<file path="src/rtl/inv_filter_bank_if.sv">
// Channel bus for inv_filter_bank: raw inputs and polarity in, filtered levels and change pulses out.
interface inv_filter_bank_if #(
    parameter int WIDTH = 8
);
    logic [WIDTH-1:0] a;
    logic [WIDTH-1:0] pol;
    logic [WIDTH-1:0] y;
    logic [WIDTH-1:0] chg;

    modport master (output a, output pol, input y, input chg);
    modport slave  (input a, input pol, output y, output chg);
endinterface

</file>
<file path="src/rtl/inv_filter_bank.sv">
// Bank of glitch-filtered inverters with per-channel polarity and change pulses.
// Define INVF_SYNC_EN to put a 2-flop synchroniser in front of each channel's filter.
module inv_filter_lane #(
    parameter int FILTER = 4,
    parameter int CW     = $clog2(FILTER) + 1
) (
    input  logic clk,
    input  logic rst_n,
    input  logic a,
    input  logic pol,
    output logic y,
    output logic chg
);
    localparam logic [CW-1:0] CNT_MAX = CW'(FILTER - 1);

    logic          x;
    logic          s_q, s_d;
    logic [CW-1:0] cnt_q, cnt_d;
    logic          chg_q, chg_d;

`ifdef INVF_SYNC_EN
    logic sync1_q, sync2_q;

    always_ff @(posedge clk or negedge rst_n) begin
        if (!rst_n) begin
            sync1_q <= 1'b0;
            sync2_q <= 1'b0;
        end else begin
            sync1_q <= a;
            sync2_q <= sync1_q;
        end
    end

    assign x = sync2_q;
`else
    assign x = a;
`endif

    // A level is accepted once it has differed from s for FILTER consecutive samples.
    always_comb begin
        s_d   = s_q;
        cnt_d = cnt_q;
        chg_d = 1'b0;
        if (x == s_q) begin
            cnt_d = '0;
        end else if (cnt_q == CNT_MAX) begin
            s_d   = x;
            cnt_d = '0;
            chg_d = 1'b1;
        end else begin
            cnt_d = cnt_q + CW'(1);
        end
    end

    always_ff @(posedge clk or negedge rst_n) begin
        if (!rst_n) begin
            s_q   <= 1'b0;
            cnt_q <= '0;
            chg_q <= 1'b0;
        end else begin
            s_q   <= s_d;
            cnt_q <= cnt_d;
            chg_q <= chg_d;
        end
    end

    assign y   = s_q ^ pol;
    assign chg = chg_q;
endmodule

module inv_filter_bank #(
    parameter int WIDTH  = 8,
    parameter int FILTER = 4
) (
    input  logic               clk,
    input  logic               rst_n,
    inv_filter_bank_if.slave   bus
);
    logic [WIDTH-1:0] y_w;
    logic [WIDTH-1:0] chg_w;

    for (genvar i = 0; i < WIDTH; i++) begin : g_lane
        inv_filter_lane #(.FILTER(FILTER)) u_lane (
            .clk   (clk),
            .rst_n (rst_n),
            .a     (bus.a[i]),
            .pol   (bus.pol[i]),
            .y     (y_w[i]),
            .chg   (chg_w[i])
        );
    end

    assign bus.y   = y_w;
    assign bus.chg = chg_w;
endmodule
</file>
<file path="src/flat_wrapper.sv">
// flat-port wrapper written by rule: the top's interface ports become plain ports
module inv_filter_bank_flat 
#(
    parameter int WIDTH  = 8,
    parameter int FILTER = 4
)
  (clk, rst_n, bus_a, bus_pol, bus_y, bus_chg);
  inv_filter_bank_if #(.WIDTH(WIDTH)) bus_i ();
  input  logic clk;
  input  logic rst_n;
  input wire logic [$bits(bus_i.a)-1:0] bus_a;
  input wire logic [$bits(bus_i.pol)-1:0] bus_pol;
  output wire logic [$bits(bus_i.y)-1:0] bus_y;
  output wire logic [$bits(bus_i.chg)-1:0] bus_chg;
  assign bus_i.a = bus_a;
  assign bus_i.pol = bus_pol;
  assign bus_y = bus_i.y;
  assign bus_chg = bus_i.chg;
  inv_filter_bank #(.WIDTH(WIDTH), .FILTER(FILTER)) u_core (.clk(clk), .rst_n(rst_n), .bus(bus_i));
endmodule
</file>
<file path="config.mk">
export PLATFORM = asap7
export DESIGN_NAME = inv_filter_bank_flat
export DESIGN_NICKNAME = d
export VERILOG_FILES = /design/src/rtl/inv_filter_bank_if.sv /design/src/rtl/inv_filter_bank.sv /design/src/flat_wrapper.sv
export SDC_FILE = /design/constraint.sdc
export NUM_CORES = 1
export LEC_CHECK = 0
export ABC_AREA = 0
export BUFFER_PORTS_ARGS = -buffer_cell BUFx2_ASAP7_75t_R
export CAP_MARGIN = 20
export CORE_UTILIZATION = 40
export CORNER = TC
export DETAILED_ROUTE_END_ITERATION = 10
export SETUP_SLACK_MARGIN = 30.0
export SYNTH_ARGS = -nofsm -noshare
export SYNTH_HDL_FRONTEND = slang
export SYNTH_SLANG_ARGS = --single-unit
</file>
<file path="constraint.sdc">
# times in ps, capacitances in fF
create_clock -name clk -period 160 [get_ports clk]
set_input_delay 8 -clock clk [delete_from_list [all_inputs] [get_ports clk]]
set_output_delay 8 -clock clk [all_outputs]
set_load 10 [all_outputs]
</file>
==> Implementation_results.wiki, run 1 <==
{| class="wikitable"
! Metric !! Value
|-
| Run status || complete, but fails checks
|-
| Failing checks || negative setup slack
|-
| Number of max-slew violations in the final report || 0
|-
| Die span in x || 10.2 um
|-
| Final standard cell count with taps included and fillers excluded || 330
|-
| Synth cell count leaders || DFFASRHQNx1_ASAP7_75t_R (40), AND2x2_ASAP7_75t_R (20), INVx1_ASAP7_75t_R (20), BUFx2_ASAP7_75t_R (16), AND3x1_ASAP7_75t_R (12)
|-
| Maxcap violations || 0
|-
| Area occupied by multi-input gates || 9.97 um2
|-
| Number of CTS-inserted buffers || 5
|-
| Starting DRC count in detailed routing || 11
|-
| Standard-cell row count || 30
|-
| Setup slack at placement || 3.25 ps
|-
| Clock Root Buffer || BUFx2_ASAP7_75t_R
|-
| Global-route wire length before repair || 651 um
|-
| Sequential element share of the synthesized area || 55.7%
|-
| Register area || 15.2 um2
|-
| Post-CTS clock slew at the launch and capture registers of the worst setup and hold paths || 36 ps
|-
| Critical path capture point type || output port
|-
| Crit path required time || 152 ps
|-
| Inst Count DP || 282
|-
| Detail-routed net length per standard cell || 1.13 um
|-
| Unrepaired setup endpoints after global routing || true
|-
| Instance area at placement || 32.1 um2
|-
| Floorplan Core Area || 66.5 um2
|-
| Final hold violation count || 0
|-
| Combined global-route utilization of all metal layers || 4.89%
|-
| Fraction of synthesized cell area taken by the top area cell type || 55.7%
|-
| Remaining antenna violation count || 0
|-
| Largest net degree at the start of global routing || 26
|-
| Power after layout || 1.33 mW
|-
| Path type of the worst setup path || flip-flop to output port
|-
| Synth Warn # || 1
|-
| Clock tree from TritonCTS || done
|-
| Total leakage power || 25.9 nW
|-
| Minimum hold slack || 5.22 ps
|-
| Type of the tightest min-delay check || input pin to flip-flop
|-
| Global-route track usage on M4 || 2.39%
|-
| Synth Instances || 165
|-
| Routed wire length || 374 um
|-
| Launching element type of the critical path || flip-flop
|-
| Number of design rule violations left after detail routing || 0
|-
| Die Area || 105 um2
|-
| Worst setup margin || -32.5 ps
|-
| Number of distinct standard cells referenced by the synthesized netlist || 15
|-
| Global Route M2 Usage || 9.72%
|-
| Max clock buf depth || 2
|-
| Number of storage elements in the synthesis netlist || 40
|-
| Area of the mapped netlist || 27.2 um2
|-
| Top_reg_cell synth || DFFASRHQNx1_ASAP7_75t_R
|-
| Fill cell count || 375
|-
| CTS Sinks || 40
|-
| Max Clock Freq || 5.19 GHz
|-
| HPWL after detailed placement || 266 um
|-
| GR Layer Usage M3 || 9.96%
|-
| Most frequently used cell type in the post-synthesis netlist || DFFASRHQNx1_ASAP7_75t_R
|-
| Drt pass-1 iters || 3
|-
| Via Count || 1612
|-
| Tmin final || 193 ps
|-
| Largest voltage drop on the vdd net || 6.15 mV
|-
| Mean post-synth cell area || 0.165 um2
|-
| Fin Clk Skew || 5.77 ps
|-
| Post-Route Utilization || 55.8%
|-
| WP data arrival || 185 ps
|-
| Clock latency on the worst-skew pair || 52 ps
|-
| Die height || 10.2 um
|-
| Slew HR || 79.7%
|-
| Most area-hungry cell type in the Yosys netlist || DFFASRHQNx1_ASAP7_75t_R
|-
| Ports placed on the boundary || 34
|-
| Async S/R FF share, synth || 100%
|-
| Final-layout setup total negative slack || -270 ps
|-
| Proportion of layout cells with a drive suffix above 1 || 48.5%
|-
| Biggest area contributors in the synthesized netlist || DFFASRHQNx1_ASAP7_75t_R (56%), AND2x2_ASAP7_75t_R (6.4%), XNOR2x1_ASAP7_75t_R (5.1%)
|-
| Starting density of the core || 40.9%
|-
| Highest fanout seen on the critical path || 2
|-
| Drt via density || 4.88
|-
| Endpoints failing setup || 22
|-
| Transition time at the pin with the least slew margin || 65.1 ps
|-
| Layout Cell Area excl Fill || 37.1 um2
|-
| Vias in the first global route || 1619
|-
| Total number of H-tree levels || 2
|-
| Weighted congestion at the end of routability-driven global placement || 0.496
|-
| Pwr dens || 35800 nW/um2
|-
| Total congestion overflow || 0
|-
| N_diodes || 0
|-
| Final period util || 120%
|-
| # port buffers || 33
|-
| Layout Nets || 287
|-
| GRT Max-Usage Layer || M3
|-
| Synth-to-Final Area Change || 36.3%
|}
[where the power goes]
| part | internal [mW] | switching, mW | total (mW) |
|---|---|---|---|
| Sequential | 0.355 | 0.0807 | 0.436 |
| Combinational | 0.407 | 0.333 | 0.740 |
| Clock | 0.0649 | 0.0881 | 0.153 |
[critical path: stages, from the launching register on]
cell and delay (ps):
DFFASRHQNx1_ASAP7_75t_R 68, XNOR2x2_ASAP7_75t_R 40, BUFx6f_ASAP7_75t_R 23
[cells by family after synthesis]
logic type / count (synthesis) / synth area share (%)
other cells: 1 / 0.161
flops: 40 / 55.7
compound gates: 16 / 6.43
xor+xnor: 24 / 14.6
simple gates: 48 / 15.6
buf+inv: 36 / 7.50
[flip-flops by register name, summed over array words and instances, names as in the netlist]
register	cells
u_core.g_lane.u_lane.cnt_q	24
u_core.g_lane.u_lane.chg	8
u_core.g_lane.u_lane.s_q	8
[cell usage in the layout, fill, tap and decap left out]
cell                     Yosys  routed
BUFx2_ASAP7_75t_R           16      46
DFFASRHQNx1_ASAP7_75t_R     40      40
TIEHIx1_ASAP7_75t_R          1      40
AND2x2_ASAP7_75t_R          20      20
INVx1_ASAP7_75t_R           20      19
BUFx3_ASAP7_75t_R            0      18
BUFx6f_ASAP7_75t_R           0      17
AND3x1_ASAP7_75t_R          12      12
XNOR2x1_ASAP7_75t_R          8       8
XOR2x2_ASAP7_75t_R           8       8
NOR2x1_ASAP7_75t_R           8       8
XNOR2x2_ASAP7_75t_R          8       8
OA211x2_ASAP7_75t_R          8       8
OR4x1_ASAP7_75t_R            4       4
AO21x1_ASAP7_75t_R           4       4
AOI21x1_ASAP7_75t_R          4       4
OR2x2_ASAP7_75t_R            4       4
INVx2_ASAP7_75t_R            0       1
BUFx8_ASAP7_75t_R            0       1
[layout make-up]
| class | count | area share, % |
|---|---|---|
| well taps | 60 | 4.72 |
| multi-input cells | 88 | 26.9 |
| flip-flops and latches | 40 | 40.9 |
| tie cells | 40 | 4.72 |
| repair buffers | 74 | 18.6 |
| inverters | 20 | 2.40 |
| clock buffers | 8 | 1.85 |
[per-layer routing]
metal / wire length, um / vias to the layer above
M7: 0 / -
M6: 0 / 0
M5: 17 / 0
M4: 32 / 20
M3: 181 / 71
M2: 142 / 866
M1: - / 655
[final timing paths]
path / start / to / slack, ps / cells after the start
min: bus_a[7] / u_core.g_lane[7].u_lane.s_q$_DFFE_PN0P_ / 5 / 4
max in group asynchronous: rst_n / u_core.g_lane[2].u_lane.s_q$_DFFE_PN0P_ / 112 / 5
min in group asynchronous: rst_n / u_core.g_lane[6].u_lane.cnt_q[2]$_DFF_PN0_ / 11 / 5
max: u_core.g_lane[6].u_lane.s_q$_DFFE_PN0P_ / bus_y[6] / -33 / 2
min reg2reg: u_core.g_lane[5].u_lane.cnt_q[2]$_DFF_PN0_ / u_core.g_lane[5].u_lane.chg$_DFF_PN0_ / 61 / 1
max reg2reg: u_core.g_lane[0].u_lane.s_q$_DFFE_PN0P_ / u_core.g_lane[0].u_lane.cnt_q[2]$_DFF_PN0_ / -7 / 3
[what timing repair did]
action                                  in CTS  in global routing
resized for setup                           49                  0
pin swaps                                    8                 15
endpoints found under the setup margin      56                 56
hold buffers                                20                  2
setup buffers                               15                  3
hold endpoints to repair                    50                  4
(Power assumes the default switching activity.)
==> inputs of run 2 (changes only) <==
ABC_AREA = 1   (was 0)
SYNTH_HIERARCHICAL = 1   (was default)
SYNTH_MINIMUM_KEEP_SIZE = 0   (was default)
==> run 2 against run 1 <==
  * The run still ends with negative setup slack unresolved
  * Critical path type unchanged
  * Global-route usage increased by 0.33 points
  * Critical endpoint is now bus_y[5]
  * Final area increased by 11%
  * Worst setup slack got worse by 2.5 ps
  * Register-to-register slack about the same
  * Largest power group unchanged
  * Wire length increased by 13%
  * Sequential share of layout area decreased by 4.2 points
  * Critical path depth unchanged
  * Fmax decreased by 1.3%
==> Implementation_results.wiki, run 2 <==
{| class="wikitable"
! Metric !! Value
|-
| Maxcap violations || 0 (unchanged)
|-
| Largest net degree at the start of global routing || 15 (-42%)
|-
| Number of distinct standard cells referenced by the synthesized netlist || 11 (-4)
|-
| Fraction of synthesized cell area taken by the top area cell type || 51.4% (-4.3 points)
|-
| Worst path bufs/invs || 1 (unchanged)
|-
| Die Area || 112 um2 (+6.7%)
|-
| N_diodes || 0 (unchanged)
|-
| Slowest Stage Delay on Critical Path || 70 ps (+2 ps)
|-
| Drt via density || 4.87 (-0.23%)
|-
| Number of CTS-inserted buffers || 5 (unchanged)
|-
| Setup slack at placement || 7.36 ps (+4.11 ps)
|-
| Register-to-Register Path Depth || 3 (unchanged)
|-
| Final hold violation count || 0 (unchanged)
|-
| Endpoints failing setup || 26 (+18%)
|-
| Top reg by flops || u_core/g_lane.u_lane/cnt_q
|-
| Ports placed on the boundary || 34 (unchanged)
|-
| Final period util || 122% (+1.6 points)
|-
| Failing checks || negative setup slack
|-
| Standard-cell row count || 31 (+3.3%)
|-
| Largest voltage drop on the vdd net || 6.10 mV (-0.83%)
|-
| Transition time at the pin with the least slew margin || 66.7 ps (+1.60 ps)
|-
| Post-CTS clock slew at the launch and capture registers of the worst setup and hold paths || 37 ps (about the same)
|-
| Number of max-slew violations in the final report || 0 (unchanged)
|-
| Unrepaired setup endpoints after global routing || true
|-
| Clock tree from TritonCTS || done
|-
| Die span in x || 10.6 um (+3.3%)
|-
| Register area || 15.2 um2 (unchanged)
|-
| Startpoint of the lowest-slack hold path || bus_a[0]
|-
| Crit-path cells || XNOR2x2 -> BUFx6f
|-
| GRT Max-Usage Layer || M2
|-
| Max reg flops || 24 (unchanged)
|-
| Max Clock Freq || 5.13 GHz (-1.3%)
|-
| Most area-hungry cell type in the Yosys netlist || DFFASRHQNx1_ASAP7_75t_R
|-
| Reg-to-Reg Start || u_core/g_lane[5].u_lane/s_q$_DFFE_PN0P_
|-
| Worst hold path depth || 5 (+1)
|-
| Synth Warn # || 41 (+40)
|-
| Most frequent cells in the layout || BUFx2_ASAP7_75t_R (43), DFFASRHQNx1_ASAP7_75t_R (40), TIEHIx1_ASAP7_75t_R (40), INVx1_ASAP7_75t_R (28)
|-
| CTS Sinks || 40 (unchanged)
|-
| Top_reg_cell synth || DFFASRHQNx1_ASAP7_75t_R
|-
| Clock Root Buffer || BUFx2_ASAP7_75t_R
|-
| Global-route wire length before repair || 752 um (+16%)
|-
| Fill cell count || 388 (+3.5%)
|-
| Number of design rule violations left after detail routing || 0 (unchanged)
|-
| Most frequent standard cell in the layout excluding fill and tap cells || BUFx2_ASAP7_75t_R
|-
| Combined global-route utilization of all metal layers || 5.22% (+0.33 points)
|-
| Starting DRC count in detailed routing || 34 (+23)
|-
| Launching element type of the critical path || flip-flop
|-
| Via Count || 1774 (+10%)
|-
| Total leakage power || 28.3 nW (+9.2%)
|-
| Global Route M2 Usage || 11.3% (+1.6 points)
|-
| Number of storage elements in the synthesis netlist || 40 (unchanged)
|-
| Floorplan Core Area || 71.4 um2 (+7.4%)
|-
| Capture endpoint of the worst hold path || u_core/g_lane[0].u_lane/s_q$_DFFE_PN0P_
|-
| Total congestion overflow || 0 (unchanged)
|-
| Routed wire length || 423 um (+13%)
|-
| Tmin final || 195 ps (+2.52 ps)
|-
| Post-Route Utilization || 57.8% (+2.0 points)
|-
| Run status || complete, but fails checks
|-
| Starting density of the core || 41.3% (+0.38 points)
|-
| Global-route track usage on M4 || 2.07% (-0.32 points)
|-
| Die height || 10.6 um (+3.3%)
|-
| # port buffers || 33 (unchanged)
|-
| Proportion of layout cells with a drive suffix above 1 || 43.0% (-5.5 points)
|-
| Minimum hold slack || 3.73 ps (-1.49 ps)
|-
| Synth-to-Final Area Change || 40.0%
|-
| Worst setup margin || -35.0 ps (-2.52 ps)
|-
| Sequential element share of the synthesized area || 51.4% (-4.3 points)
|-
| Total number of H-tree levels || 2 (unchanged)
|-
| Area of the mapped netlist || 29.5 um2 (+8.4%)
|-
| Type of the tightest min-delay check || input pin to flip-flop
|-
| Critical path capture point type || output port
|-
| Biggest area contributors in the synthesized netlist || DFFASRHQNx1_ASAP7_75t_R (51%), NOR3x1_ASAP7_75t_R (8.7%), XNOR2x2_ASAP7_75t_R (8.7%)
|-
| GR Layer Usage M3 || 10.1% (+0.16 points)
|-
| Synth cell count leaders || DFFASRHQNx1_ASAP7_75t_R (40), INVx1_ASAP7_75t_R (32), NOR2x1_ASAP7_75t_R (24)
|-
| Most frequently used cell type in the post-synthesis netlist || DFFASRHQNx1_ASAP7_75t_R
|-
| Delay-heaviest family, CP || flip-flops
|-
| Pwr dens || 35200 nW/um2 (-1.7%)
|-
| Highest fanout seen on the critical path || 2 (unchanged)
|-
| Remaining antenna violation count || 0 (unchanged)
|-
| Synth Instances || 184 (+12%)
|-
| Vias in the first global route || 1811 (+12%)
|-
| Critical-path cell with the highest stage delay || DFFASRHQNx1_ASAP7_75t_R
|-
| Slew HR || 79.2% (-0.50 points)
|-
| Drt pass-1 iters || 2 (-1)
|-
| Detail-routed net length per standard cell || 1.16 um (+2.5%)
|-
| Mean post-synth cell area || 0.160 um2 (-2.8%)
|-
| Fin Clk Skew || 5.05 ps (-0.722 ps)
|-
| Clock latency on the worst-skew pair || 53 ps (about the same)
|-
| Path type of the worst setup path || flip-flop to output port
|-
| WP data arrival || 187 ps (+3 ps)
|-
| Area occupied by multi-input gates || 12.6 um2 (+26%)
|-
| Crit path required time || 152 ps (about the same)
|-
| R2R setup slack || -6 ps (about the same)
|-
| Critical R2R Capture || u_core/g_lane[5].u_lane/chg$_DFF_PN0_
|-
| Max clock buf depth || 2 (unchanged)
|-
| Layout Nets || 320 (+11%)
|-
| Async S/R FF share, synth || 100% (unchanged)
|-
| Weighted congestion at the end of routability-driven global placement || 0.497 (+0.24%)
|-
| HPWL after detailed placement || 313 um (+18%)
|}
## run 2: cell types whose count changed after synthesis, sizes merged, moves of 8 or more
cell,previous run,this run
AND2,20,0
INV,20,40
BUF,16,0
NAND2,0,16
NOR2,8,24
NOR3,0,16
AND3,12,0
NAND3,0,8
OA211,8,0
OAI21,0,8
## run 2: worst min-delay path, stage by stage
cell                 delay (ps)
BUFx2_ASAP7_75t_R            15
BUFx2_ASAP7_75t_R            19
BUFx2_ASAP7_75t_R            19
NAND3x1_ASAP7_75t_R          10
NAND2x1_ASAP7_75t_R           8
## run 2: kinds of logic after synthesis
kind of cell / after synthesis / share of synthesized area [%]
and+or+nand+nor: 64 / 24.9
xor gates and xnor gates: 24 / 13.0
DFF: 40 / 51.4
AOI/OAI and AO/OA: 8 / 3.16
buffers and inverters: 40 / 6.32
other: 8 / 1.19
## run 2: layer usage
metal / up-vias / routed length (um)
M1: 730 / -
M2: 955 / 169
M3: 62 / 204
M4: 27 / 30
M5: 0 / 18
M6: 0 / 0
M7: - / 0
## run 2: area by class of cell
cell class / instances / share of cell area (%)
Tap cell: 62 / 4.38
Sequential cell: 40 / 36.7
Multi-Input combinational cell: 96 / 30.5
Inverter: 40 / 4.66
Timing Repair Buffer: 79 / 18.0
Clock buffer: 7 / 1.55
Tie cell: 40 / 4.24
## run 2: power by group
part	switching (mW)	internal [mW]	leakage (nW)
combinational	0.465	0.389	21.3
clock	0.0923	0.0642	0.716
sequential	0.0851	0.359	6.25
## run 2: per-stage QoR
stage               cells  instance area (um2)  setup TNS [ps]  power, mW
finish                364                 41.3            -305       1.45
global route          364                 41.3            -532       1.51
CTS                   360                 40.9            -360       1.44
detailed placement    321                 36.6               0       1.14
global placement      321                 36.6               0       1.14
floorplan             216                 31.4               0       1.04
## run 2: worst max path at each step
stage,start,end,slack (ps),depth (start not counted)
5_1_grt,u_core/g_lane[1].u_lane/s_q$_DFFE_PN0P_,bus_y[1],-42,2
3_5_place_dp,u_core/g_lane[2].u_lane/s_q$_DFFE_PN0P_,u_core/g_lane[2].u_lane/cnt_q[2]$_DFF_PN0_,7,2
4_1_cts,u_core/g_lane[5].u_lane/s_q$_DFFE_PN0P_,bus_y[5],-38,2
2_1_floorplan,u_core/g_lane[0].u_lane/cnt_q[1]$_DFF_PN0_,u_core/g_lane[0].u_lane/s_q$_DFFE_PN0P_,17,4
3_3_place_gp,u_core/g_lane[2].u_lane/s_q$_DFFE_PN0P_,u_core/g_lane[2].u_lane/chg$_DFF_PN0_,7,2
6_report,u_core/g_lane[5].u_lane/s_q$_DFFE_PN0P_,bus_y[5],-35,2
## run 2: timing repair
item                                    in CTS  in global routing
hold endpoints to repair                    65                  0
setup buffers                               12                  4
gates resized for setup                     49                  3
hold buffers                                20                  0
endpoints found under the setup margin      56                 56
pin swaps                                   26                 13
==> inputs of run 3 (changes only) <==
clock period = 250 ps   (was 160 ps; I/O delays follow)
==> run 3 against run 2 <==
  * Critical path depth unchanged
  * Worst setup slack better by 77 ps
  * Flip-flop and latch count stayed put
  * Final area shrank 9.0%
  * Die area unchanged
  * The flow now finishes without violations
  * Sequential share of layout area up 3.6 points
==> Implementation_results.wiki, run 3 (synthesis gave the netlist of run 2 again) <==
{| class="wikitable"
! Metric !! Value
|-
| Final period util || 83.0%
|-
| Type of the tightest min-delay check || input pin to async pin
|-
| Run status || finished clean
|-
| WP data arrival || 195 ps (+8 ps)
|-
| Endpoints failing setup || 0 (-100%)
|-
| CTS Sinks || 40 (unchanged)
|-
| Number of max-slew violations in the final report || 0 (unchanged)
|-
| Total number of H-tree levels || 2 (unchanged)
|-
| Via Count || 1693 (-4.6%)
|-
| Slew HR || 44.4% (-35 points)
|-
| N_diodes || 0 (unchanged)
|-
| Fin Clk Skew || 4.64 ps (-0.408 ps)
|-
| Standard-cell row count || 31 (unchanged)
|-
| Clock tree from TritonCTS || done
|-
| Part of the total power dissipated in sequential elements || 34.2% (+3.7 points)
|-
| Unrepaired setup endpoints after global routing || false
|-
| Highest fanout seen on the critical path || 3 (+1)
|-
| Setup slack at placement || 95.7 ps (+88.3 ps)
|-
| Crit path required time || 238 ps (+85 ps)
|-
| Number of CTS-inserted buffers || 5 (unchanged)
|-
| Max reg flops || 24 (unchanged)
|-
| Tmin final || 208 ps
|-
| Largest voltage drop on the vdd net || 3.97 mV (-35%)
|-
| Post-CTS clock slew at the launch and capture registers of the worst setup and hold paths || 34 ps (-3 ps)
|-
| Routed wire length || 381 um (-9.9%)
|-
| Number of design rule violations left after detail routing || 0 (unchanged)
|-
| Die height || 10.6 um (unchanged)
|-
| Maxcap violations || 0 (unchanged)
|-
| Largest net degree at the start of global routing || 41 (+26)
|-
| Drt via density || 4.95 (+1.6%)
|-
| Max Clock Freq || 4.82 GHz
|-
| Drt pass-1 iters || 2 (unchanged)
|-
| HPWL after detailed placement || 282 um (-9.9%)
|-
| Max clock buf depth || 2 (unchanged)
|-
| Path type of the worst setup path || flip-flop to output port
|-
| Int Power || 0.452 mW (-44%)
|-
| Logic gate share of total power || 53.9% (-4.8 points)
|-
| Proportion of layout cells with a drive suffix above 1 || 34.3% (-8.8 points)
|-
| Floorplan Core Area || 71.4 um2 (unchanged)
|-
| Final-layout setup total negative slack || 0 ps (+305 ps)
|-
| Vias in the first global route || 1662 (-8.2%)
|-
| Switching share of total power || 45.7% (+1.5 points)
|-
| Launching element type of the critical path || flip-flop
|-
| Post-Route Utilization || 52.7% (-5.2 points)
|-
| Clock network fraction of design power || 11.9% (+1.1 points)
|-
| Clock latency on the worst-skew pair || 53 ps (about the same)
|-
| Minimum hold slack || 2.67 ps (-1.06 ps)
|-
| Weighted congestion at the end of routability-driven global placement || 0.533 (+7.2%)
|-
| Total congestion overflow || 0 (unchanged)
|-
| Pwr dens || 22100 nW/um2 (-37%)
|-
| Global-route wire length before repair || 668 um (-11%)
|-
| Most frequent cells in the layout || BUFx2_ASAP7_75t_R (55), DFFASRHQNx1_ASAP7_75t_R (40), TIEHIx1_ASAP7_75t_R (40), INVx1_ASAP7_75t_R (32), NOR2x1_ASAP7_75t_R (24)
|-
| Net switching power || 0.380 mW (-41%)
|-
| Layout Nets || 297 (-7.2%)
|-
| Starting density of the core || 41.3% (unchanged)
|-
| Ports placed on the boundary || 34 (unchanged)
|-
| Combined global-route utilization of all metal layers || 4.58% (-0.64 points)
|-
| Most frequent standard cell in the layout excluding fill and tap cells || BUFx2_ASAP7_75t_R
|-
| Instance area at placement || 35.1 um2 (-4.0%)
|-
| Synth-to-Final Area Change || 27.4%
|-
| Die Area || 112 um2 (unchanged)
|-
| Clock Root Buffer || BUFx2_ASAP7_75t_R
|-
| Detail-routed net length per standard cell || 1.11 um (-4.1%)
|-
| # port buffers || 33 (unchanged)
|-
| Remaining antenna violation count || 0 (unchanged)
|-
| Die span in x || 10.6 um (unchanged)
|-
| Total leakage power || 21.2 nW (-25%)
|-
| Layout Cell Area excl Fill || 37.6 um2 (-9.0%)
|-
| Critical path capture point type || output port
|-
| Worst setup margin || 42.4 ps (+77.4 ps)
|-
| Final hold violation count || 0 (unchanged)
|-
| Starting DRC count in detailed routing || 28 (-18%)
|-
| Transition time at the pin with the least slew margin || 178 ps (+111 ps)
|-
| Top reg by flops || u_core/g_lane.u_lane/cnt_q
|}
-- run 3: cell count changes in the layout (fill, tap and decap cells not counted), sizes merged --
cell and delta:
BUF -22
-- run 3: area by class of cell --
class,instances,area [um2]
Timing Repair Buffer,56,4.20
Tie cell,40,1.75
Multi-Input combinational cell,96,12.1
Clock buffer,8,0.685
Inverter,40,1.87
Tap cell,62,1.81
Sequential cell,40,15.2
Fill cell,403,33.8
-- run 3: routing by layer --
| layer | track usage [%] | wire length [um] | vias up |
|---|---|---|---|
| M1 | - | - | 685 |
| M2 | 9.29 | 147 | 932 |
| M3 | 8.69 | 179 | 55 |
| M4 | 2.32 | 32 | 21 |
| M5 | 2.30 | 22 | 0 |
| M6 | 0 | 0 | 0 |
| M7 | 0 | 0 | - |
-- run 3: power by group through the flow --
| stage | registers, mW | clock network (mW) | logic, mW |
|---|---|---|---|
| 2_1_floorplan | 0.291 | 0 | 0.361 |
| 3_3_place_gp | 0.296 | 0 | 0.416 |
| 3_5_place_dp | 0.297 | 0 | 0.417 |
| 4_1_cts | 0.291 | 0.103 | 0.427 |
| 5_1_grt | 0.289 | 0.108 | 0.469 |
| 6_report | 0.285 | 0.0993 | 0.449 |
-- run 3: worst max-delay path, cell delays in order (launching register included) --
cell,delay [ps]
DFFASRHQNx1_ASAP7_75t_R,73
XNOR2x2_ASAP7_75t_R,40
BUFx3_ASAP7_75t_R,29
-- run 3: per-stage QoR --
step,instances,power (mW)
2_1_floorplan,216,0.652
3_3_place_gp,311,0.712
3_5_place_dp,311,0.714
4_1_cts,337,0.820
5_1_grt,342,0.866
6_report,342,0.833
-- run 3: final timing paths --
check,start,end,slack (ps),cells past startpoint
worst max-delay path,u_core/g_lane[5].u_lane/s_q$_DFFE_PN0P_,bus_y[5],42,2
worst min register to register,u_core/g_lane[6].u_lane/cnt_q[2]$_DFF_PN0_,u_core/g_lane[6].u_lane/cnt_q[2]$_DFF_PN0_,70,1
worst max register to register,u_core/g_lane[4].u_lane/s_q$_DFFE_PN0P_,u_core/g_lane[4].u_lane/cnt_q[0]$_DFF_PN0_,87,3
max in group asynchronous,rst_n,u_core/g_lane[0].u_lane/chg$_DFF_PN0_,209,2
min in group clk,bus_a[2],u_core/g_lane[2].u_lane/cnt_q[0]$_DFF_PN0_,9,4
worst min-delay path,rst_n,u_core/g_lane[6].u_lane/cnt_q[2]$_DFF_PN0_,3,2
-- run 3: repair_timing --
item                       CTS  global route
hold buffers                17             0
hold endpoints to repair    80             0
resized for setup            0             2
setup endpoints to repair    1             7
setup buffers                1             5
